$ cat src/rtl/branch_ctrl_unit.sv
`default_nettype none
// ============================================================================
// Module   : branch_ctrl_unit
// Purpose  : Flag register and program-counter sequencer. Latches the ALU
//            flag word, evaluates a selected (optionally inverted) flag bit,
//            and steps the PC through NEXT / JCC / CALL / RET. A LIFO return
//            stack is kept in registers. On stack overflow or underflow the
//            unit enters a sticky FAULT state that only rst can clear.
// Ports    : clk, rst          - clock, synchronous active-high reset
//            FLG, flg_we       - ALU flag word and its load enable
//            step, br_op       - execute strobe and operation
//            cond_sel/cond_inv - flag bit select and inversion for JCC/CALL
//            target            - jump/call destination
//            PC, flags_q       - registered program counter and flags
//            taken             - 1-cycle pulse after a redirecting step
//            depth             - return-stack occupancy
//            fault, stk_ovf, stk_unf - sticky fault indications
// Revision : 1.0 - initial release
// ============================================================================
module branch_ctrl_unit #(
  parameter int               PC_W        = 8,
  parameter int               STACK_DEPTH = 4,
  parameter logic [PC_W-1:0]  RESET_PC    = '0
) (
  input  logic                                 clk,
  input  logic                                 rst,
  input  logic [7:0]                           FLG,
  input  logic                                 flg_we,
  input  logic                                 step,
  input  logic [1:0]                           br_op,
  input  logic [2:0]                           cond_sel,
  input  logic                                 cond_inv,
  input  logic [PC_W-1:0]                      target,
  output logic [PC_W-1:0]                      PC,
  output logic [7:0]                           flags_q,
  output logic                                 taken,
  output logic [$clog2(STACK_DEPTH+1)-1:0]     depth,
  output logic                                 fault,
  output logic                                 stk_ovf,
  output logic                                 stk_unf
);

  localparam int c_DW = $clog2(STACK_DEPTH+1);

  localparam logic [1:0] c_OP_NEXT = 2'b00;
  localparam logic [1:0] c_OP_JCC  = 2'b01;
  localparam logic [1:0] c_OP_CALL = 2'b10;
  localparam logic [1:0] c_OP_RET  = 2'b11;

  localparam logic [0:0] c_ST_RUN   = 1'b0;
  localparam logic [0:0] c_ST_FAULT = 1'b1;

  localparam logic [c_DW-1:0] c_FULL = c_DW'(STACK_DEPTH);

  logic [0:0]       r_state;
  logic [0:0]       w_state_nxt;
  logic [PC_W-1:0]  r_pc;
  logic [7:0]       r_flags;
  logic             r_taken;
  logic [c_DW-1:0]  r_depth;
  logic             r_ovf;
  logic             r_unf;
  logic [PC_W-1:0]  r_stack [STACK_DEPTH];

  logic             w_active;
  logic             w_cond;
  logic [PC_W-1:0]  w_pc_inc;
  logic [PC_W-1:0]  w_top;
  logic             w_full;
  logic             w_empty;
  logic             w_push;
  logic             w_pop;
  logic             w_ovf_evt;
  logic             w_unf_evt;

  // Condition uses the flag register as it stood before this edge, so a
  // simultaneous flg_we only becomes visible to the next step.
  assign w_active  = step && (r_state == c_ST_RUN);
  assign w_cond    = r_flags[cond_sel] ^ cond_inv;
  assign w_pc_inc  = r_pc + 1'b1;
  assign w_full    = (r_depth == c_FULL);
  assign w_empty   = (r_depth == '0);
  assign w_push    = w_active && (br_op == c_OP_CALL) && w_cond && !w_full;
  assign w_pop     = w_active && (br_op == c_OP_RET) && !w_empty;
  assign w_ovf_evt = w_active && (br_op == c_OP_CALL) && w_cond && w_full;
  assign w_unf_evt = w_active && (br_op == c_OP_RET) && w_empty;

  // Top-of-stack lives at index depth-1.
  always_comb begin
    w_top = '0;
    for (int i = 0; i < STACK_DEPTH; i++) begin
      if (r_depth == c_DW'(i + 1)) w_top = r_stack[i];
    end
  end

  // FSM: state register
  always_ff @(posedge clk) begin
    if (rst) r_state <= c_ST_RUN;
    else     r_state <= w_state_nxt;
  end

  // FSM: next-state logic
  always_comb begin
    w_state_nxt = r_state;
    case (r_state)
      c_ST_RUN:   if (w_ovf_evt || w_unf_evt) w_state_nxt = c_ST_FAULT;
      c_ST_FAULT: w_state_nxt = c_ST_FAULT;
      default:    w_state_nxt = c_ST_FAULT;
    endcase
  end

  // FSM: outputs
  always_comb begin
    fault = (r_state == c_ST_FAULT);
  end

  // Datapath: PC, flags, depth, pulse and sticky flags
  always_ff @(posedge clk) begin
    if (rst) begin
      r_pc    <= RESET_PC;
      r_flags <= 8'h40;
      r_taken <= 1'b0;
      r_depth <= '0;
      r_ovf   <= 1'b0;
      r_unf   <= 1'b0;
    end else begin
      r_taken <= 1'b0;
      if (flg_we) r_flags <= {2'b01, FLG[5:0]};
      if (w_active) begin
        case (br_op)
          c_OP_NEXT: r_pc <= w_pc_inc;
          c_OP_JCC: begin
            r_pc    <= w_cond ? target : w_pc_inc;
            r_taken <= w_cond;
          end
          c_OP_CALL: begin
            if (!w_cond) begin
              r_pc <= w_pc_inc;
            end else if (!w_full) begin
              r_pc    <= target;
              r_depth <= r_depth + 1'b1;
              r_taken <= 1'b1;
            end else begin
              r_ovf <= 1'b1;
            end
          end
          default: begin
            if (!w_empty) begin
              r_pc    <= w_top;
              r_depth <= r_depth - 1'b1;
              r_taken <= 1'b1;
            end else begin
              r_unf <= 1'b1;
            end
          end
        endcase
      end
    end
  end

  // Return stack storage; contents are don't-care above depth, so no reset.
  always_ff @(posedge clk) begin
    for (int i = 0; i < STACK_DEPTH; i++) begin
      if (w_push && (r_depth == c_DW'(i))) r_stack[i] <= w_pc_inc;
    end
  end

  assign PC      = r_pc;
  assign flags_q = r_flags;
  assign taken   = r_taken;
  assign depth   = r_depth;
  assign stk_ovf = r_ovf;
  assign stk_unf = r_unf;

endmodule
`default_nettype wire

$ cat config.mk
export PLATFORM = asap7
export DESIGN_NAME = branch_ctrl_unit
export DESIGN_NICKNAME = d
export VERILOG_FILES = /design/src/rtl/branch_ctrl_unit.sv
export SDC_FILE = /design/constraint.sdc
export NUM_CORES = 1
export LEC_CHECK = 0
export BUFFER_PORTS_ARGS = -buffer_cell BUFx4_ASAP7_75t_R
export CORE_MARGIN = 2.5
export CORE_UTILIZATION = 52
export CORNER = BC
export CTS_CLUSTER_DIAMETER = 30
export CTS_CLUSTER_SIZE = 20
export DETAILED_ROUTE_END_ITERATION = 10
export PLACE_DENSITY = 0.87
export SYNTH_ARGS = -nofsm -noshare
export SYNTH_HDL_FRONTEND = slang
export SYNTH_SLANG_ARGS = --single-unit
$ cat constraint.sdc
# times in ps, capacitances in fF
create_clock -name clk -period 200 [get_ports clk]
set_clock_uncertainty 10 [all_clocks]
set_input_delay 20 -clock clk [delete_from_list [all_inputs] [get_ports clk]]
set_output_delay 20 -clock clk [all_outputs]
set_load 10 [all_outputs]
==> results.sh, run 1 <==
export IMPL_status="finished, violations left"
export IMPL_violations="negative setup slack"
export IMPL_regArea_um2=15.47
export IMPL_clkTransAtPathRegs_ps=37
export IMPL_first_pass_iters=4
export IMPL_slew_headroom_pct=74.49
export IMPL_grt_pass1_wl_um=1694
export IMPL_synth_compound_area_share_pct=29.74
export IMPL_die_x_um=14.28
export IMPL_fin_total_pwr_mw=1.282
export IMPL_grt_pass1_vias=3476
export IMPL_grt_max_degree=18
export IMPL_final_fill_count=387
export IMPL_worst_pin_slew_ps=81.65
export IMPL_synth_cells=366
export IMPL_grt_total_usage_pct=6.163
export IMPL_path_cells="AND2x2, AO21x1, AO221x2, AND3x4, OA211x2, BUFx6f, AND3x1, AOI21x1"
export IMPL_worstPathArrival_ps=252
export IMPL_rsz0062_at_grt="yes"
export IMPL_drc=0
export IMPL_htree_num_levels=2
export IMPL_max_freq_ghz=4.373
export IMPL_slowest_stage="DFFHQNx1"
export IMPL_power_density_nw_per_um2=21900
export IMPL_path_class="reg2reg"
export IMPL_hold_path_class="in2reg"
export IMPL_setup_viol=46
export IMPL_place_gp_congestion=0.6085
export IMPL_critical_path_required_ps=224
export IMPL_ios=49
export IMPL_seqPwrFrac_pct=42.6
export IMPL_clock_path_buffers=2
export IMPL_fin_ws_ps=-28.67
export IMPL_die_area_um2=203.8
export IMPL_synth_simple_area_share_pct=23.19
export IMPL_num_rows=33
export IMPL_fin_crit_sh_pct=114.3
export IMPL_cp_max_fo=8
export IMPL_synthXorXnorAreaFrac_pct=2.508
export IMPL_synth_area_um2=44.76
export IMPL_drtAntennaViolNets=0
export IMPL_synth_fa_ha_area_share_pct=0
export IMPL_cts_buffers=5
export IMPL_n_antenna_cell=0
export IMPL_worst_setup_path_end_kind="flip-flop"
export IMPL_fin_cells=541
export IMPL_synth_comb_area_leader="compound AO/OA/AOI/OAI gates"
export IMPL_num_vias=3855
export IMPL_slowest_delay_ps=43
export IMPL_drt_wl_total_um=1090
export IMPL_drive_gt1_share_pct=45.68
export IMPL_multi_input_comb_area_um2=25.25
export IMPL_die_y_um=14.28
export IMPL_synth_seq_area_share_pct=34.53
export IMPL_drt_iter0_drc=123
export IMPL_power_leakage_nw=42.49
export IMPL_areaGrowthSynthToFinish_pct=30.78
export IMPL_yosysWarnings=1
export IMPL_power_frac_comb_pct=33.0
export IMPL_cts_tree="done"
export IMPL_max_cap_viol_count=0
export IMPL_p_sw_uw=389.4
export IMPL_hold_violations=0
export IMPL_synth_distinct_cells=41
export IMPL_wire_per_inst_um=2.015
export IMPL_viasPerCell=7.126
export IMPL_start_util_pct=54.40
export IMPL_root_buffer="BUFx2"
export IMPL_grt_overflow=0
export IMPL_core_um2=82.27
export IMPL_slew_viol_final=0
export IMPL_ys_ff_latch=53
export IMPL_dpl_cell_count=516
export IMPL_place_hpwl_um=844.9
export IMPL_ir_drop_v=0.007189
export IMPL_clk_latency_ps=44
export IMPL_swShare_pct=30.38
export IMPL_syn_area_per_cell_um2=0.1223
export IMPL_nNetsFinal=500
export IMPL_critPathLaunchType="flip-flop"
export IMPL_internal_power_uw=892.3
export IMPL_clockPowerShare_pct=24.4
export IMPL_clock_sinks=53
export IMPL_synth_fp_nets=392
export IMPL_io_buffers=44
export IMPL_layout_min_cycle_time_ps=228.7
-- Yosys cell counts --
master    number  share of area (%)
AO221x1       10                3.3
AO21x1        22                4.3
XNOR2x2        7                2.5
AOI211x1       1               0.39
OA222x2        1               0.39
NAND3x1        1               0.36
AND5x1         2               0.52
BUFx2         12                2.0
AO21x2         2               0.46
OA33x2         1               0.33
TIEHIx1        1              0.098
AOI22x1        1               0.33
OR3x1         12                2.3
AO22x1         3               0.88
OAI22x1        3               0.98
OA21x2        31                7.1
AND2x2        12                2.3
AND3x1        34                6.6
AOI221x1       1               0.46
AND3x2         1               0.23
OA211x2       12                3.1
AO32x1         6                1.6
OR2x2          4               0.78
NOR2x1         8                1.6
DFFHQNx1      53                 35
INVx4          1               0.20
OR5x1          2               0.52
OA22x2         2               0.65
OR4x1          2               0.46
AO221x2        1               0.36
NAND2x2        2               0.65
BUFx3          4               0.78
AOI21x1       16                4.2
BUFx6f         4                1.3
NAND2x1       30                5.9
INVx1         50                4.9
TIELOx1        1              0.098
OAI21x1        4                1.0
INVx2          1               0.13
BUFx12f        1               0.59
AND4x1         4               0.91
-- power groups by stage --
stage / logic [mW] / clock network (mW) / registers [mW]
after floorplan: 0.298 / 0 / 0.556
after global placement: 0.397 / 0 / 0.560
after detailed placement: 0.402 / 0 / 0.561
after CTS: 0.417 / 0.312 / 0.546
after global routing: 0.439 / 0.322 / 0.550
final: 0.423 / 0.312 / 0.546
-- sequential cells by signal, indices dropped and copies added (netlist names) --
name,cells
r_stack,32
PC,8
flags_q,6
depth,3
fault,1
stk_ovf,1
stk_unf,1
taken,1
-- cells in the final DEF, fill, tap and decap left out, types with 4 or more instances in the layout --
cell / n
AND2x2: 12
AND3x1: 31
AND4x1: 4
AO21x1: 20
AO21x2: 4
AO221x1: 10
AO32x1: 6
AOI21x1: 16
BUFx2: 16
BUFx3: 55
BUFx4: 43
BUFx6f: 13
DFFHQNx1: 52
INVx1: 48
NAND2x1: 30
NOR2x1: 7
OA211x2: 12
OA21x2: 31
OAI21x1: 4
OR2x2: 4
OR3x1: 12
XNOR2x2: 7
-- cell families (layout without fill, tap and decap cells) --
logic type	after synthesis	count (layout)
buf+inv	73	182
xor+xnor	7	7
simple gates	114	114
compound gates	117	117
other cells	2	2
flops	53	53
-- cell type report --
class / instances / share of cell area (%)
inverters: 52 / 4.110
well taps: 66 / 3.288
repair buffers: 122 / 20.65
tie cells: 2 / 0.1494
flip-flops and latches: 53 / 26.43
multi-input cells: 238 / 43.14
clock buffers: 8 / 2.242
-- metrics by stage --
| stage | utilization (%) | hold WS [ps] | TNS (ps) | area [um^2] | worst slack, ps |
|---|---|---|---|---|---|
| finish | 71.15 | 1.716 | -885.9 | 58.54 | -28.67 |
| global route | 71.15 | 0.4451 | -1091 | 58.54 | -32.64 |
| CTS | 70.41 | 0.7539 | -803.2 | 57.93 | -26.92 |
| detailed placement | 67.00 | 25.15 | -997.1 | 55.13 | -30.24 |
| global placement | 67.00 | 25.11 | -916.2 | 55.13 | -28.18 |
| floorplan | - | 4.734 | -1087 | 44.94 | -32.66 |
-- worst paths after layout --
| path | end | from | cells after the start | slack (ps) |
|---|---|---|---|---|
| setup reg to reg | r_stack[0][6] | flags_q[2] | 8 | -29 |
| hold / removal | flags_q[4] | FLG[4] | 4 | 2 |
| setup / recovery | r_stack[0][6] | flags_q[2] | 8 | -29 |
| hold reg to reg | r_stack[1][6] | r_stack[1][6] | 1 | 27 |
-- critical path: cells and delay by family, from the launching register on --
family | cells | cell delay, ps
AO/OA/AOI/OAI | 4 | 92
AND/OR/NAND/NOR | 3 | 50
buffers and inverters | 1 | 21
flip-flops | 1 | 43
-- layer usage --
metal  track usage (%)  up-vias  wire length, um
M7                   0        -                0
M6                   0        0                0
M5               1.061        0               23
M4               3.374       30              153
M3               12.75      270              540
M2               12.60     2066              372
M1                   -     1489                -
-- what timing repair did --
action / 4_1_cts / 5_1_grt
hold endpoints to repair: 11 / 3
setup buffers: 3 / 1
pin swaps: 19 / 8
setup endpoints to repair: 47 / 48
resized for setup: 17 / 5
hold buffers: 7 / 3
gates cloned: 2 / 1
(Power assumes the default switching activity.)
==> inputs of run 2 (changes only) <==
HOLD_SLACK_MARGIN = 6.0   (was unset)
==> run 2 against run 1 <==
Against the previous run: combinational power grew 1%; sequential cell count is the same; clock-buffer cell count is the same; highest routed layer unchanged; die area is the same; via count shrank 0.10%; clock power is essentially flat; routed wire length grew 1.0%; critical path type unchanged; the flow still finishes with violations (negative setup slack); final cell count grew 1.8%; critical path depth is the same.
==> results.sh, run 2 (synthesis results as in run 1) <==
export IMPL_status="finished, violations left"
export IMPL_violations="negative setup slack"
export IMPL_wl_m2_um=372
export IMPL_first_pass_iters=4
export IMPL_place_area_um2=55.13
export IMPL_hold_path_class="in2reg"
export IMPL_place_gp_congestion=0.6085
export IMPL_path_cells="AND2x2, AO21x1, AO221x2, AND3x4, OA211x2, BUFx6f, AND3x1, AOI21x1"
export IMPL_post_route_util_pct=72.02
export IMPL_clk_latency_ps=44
export IMPL_drt_wl_total_um=1101
export IMPL_num_vias=3851
export IMPL_areaGrowthSynthToFinish_pct=32.38
export IMPL_worst_pin_slew_ps=81.58
export IMPL_power_leakage_nw=42.82
export IMPL_root_buffer="BUFx2"
export IMPL_drt_iter0_drc=98
export IMPL_drive_gt1_share_pct=46.80
export IMPL_grt_pass1_vias=3571
export IMPL_cts_tree="done"
export IMPL_slowest_delay_ps=43
export IMPL_grt_pass1_wl_um=1726
export IMPL_die_area_um2=203.8
export IMPL_hold_violations=0
export IMPL_fin_crit_sh_pct=114.7
export IMPL_critPathLaunchType="flip-flop"
export IMPL_pre_cts_ws_ps=-30.24
export IMPL_largest_register_ffs=32
export IMPL_drc=0
export IMPL_slew_viol_final=0
export IMPL_die_x_um=14.28
export IMPL_ir_drop_v=0.007016
export IMPL_ios=49
export IMPL_clock_sinks=53
export IMPL_max_cap_viol_count=0
export IMPL_whs_ps=10.55
export IMPL_fin_ws_ps=-29.40
export IMPL_power_density_nw_per_um2=21730
export IMPL_dr_wl_m3_um=557
export IMPL_rsz0062_at_grt="yes"
export IMPL_fin_total_pwr_mw=1.288
export IMPL_viasPerCell=6.989
export IMPL_worstPathArrival_ps=253
export IMPL_cp_max_fo=8
export IMPL_place_hpwl_um=844.9
export IMPL_critical_path_required_ps=224
export IMPL_worst_setup_path_end_kind="flip-flop"
export IMPL_slew_headroom_pct=74.51
export IMPL_clkTransAtPathRegs_ps=36
export IMPL_htree_num_levels=2
export IMPL_layout_commonest_cell="BUFx3"
export IMPL_wl_m4_um=146
export IMPL_grt_overflow=0
export IMPL_core_um2=82.27
export IMPL_setup_viol=46
export IMPL_clock_path_buffers=2
export IMPL_grt_max_degree=18
export IMPL_slowest_stage="DFFHQNx1"
export IMPL_regMostFlops="r_stack"
export IMPL_nNetsFinal=510
export IMPL_path_class="reg2reg"
export IMPL_critical_path_top_delay_family="compound AO/OA/AOI/OAI gates"
export IMPL_layout_min_cycle_time_ps=229.4
export IMPL_io_buffers=44
export IMPL_num_rows=33
export IMPL_start_util_pct=54.40
export IMPL_die_y_um=14.28
export IMPL_wire_per_inst_um=1.998
export IMPL_n_antenna_cell=0
export IMPL_drtAntennaViolNets=0
export IMPL_cts_buffers=5
export IMPL_max_freq_ghz=4.359
export IMPL_grt_total_usage_pct=6.272
export IMPL_layout_common_cells="54 x BUFx3, 52 x DFFHQNx1, 48 x INVx1, 43 x BUFx4"
export IMPL_cp_buffers_inverters=1
export IMPL_finish_instance_area_um2=59.25
-- run 2: per-stage QoR --
step,TNS [ps],instances
detailed placement,-997.1,516
CTS,-803.2,547
finish,-870.8,551
global route,-1057,551
global placement,-916.2,516
floorplan,-1087,366
-- run 2: final timing paths --
path	from	to	slack [ps]	cells past startpoint
worst max register to register	flags_q[2]	r_stack[0][6]	-29	8
worst min-delay path	flg_we	flags_q[5]	11	3
worst max-delay path	flags_q[2]	r_stack[0][6]	-29	8
worst min register to register	r_stack[3][1]	r_stack[3][1]	28	1
-- run 2: worst register-to-register path: cells and delay by family, from the launching register on --
kind | cells | stage delay, ps
AOI/OAI and AO/OA | 4 | 92
and+or+nand+nor | 3 | 51
DFF | 1 | 43
buffers and inverters | 1 | 22
-- run 2: power breakdown --
part	switching, mW	internal [mW]
clock	0.138	0.175
sequential	0.0437	0.503
combinational	0.210	0.219
-- run 2: cell type report --
cell class              count  area, um^2
multi-input cells         238       25.25
fillers                   382       23.02
flip-flops and latches     53       15.47
repair buffers            132       12.80
inverters                  52       2.406
well taps                  66       1.925
clock buffers               8       1.312
tie cells                   2     0.08748
-- run 2: repair_timing --
action	in CTS	in global routing
pin swaps	19	8
gates resized for setup	17	4
setup endpoints to repair	47	48
hold endpoints to repair	15	3
cloned	2	0
setup buffers	3	1
hold buffers	18	3
-- run 2: routing by layer --
layer	share of wire, %	up-vias	GRT usage [%]
M7	0	-	0
M2	34	2064	12.42
M5	2.3	0	1.196
M1	-	1509	-
M4	13	32	3.488
M3	51	246	13.20
M6	0	0	0
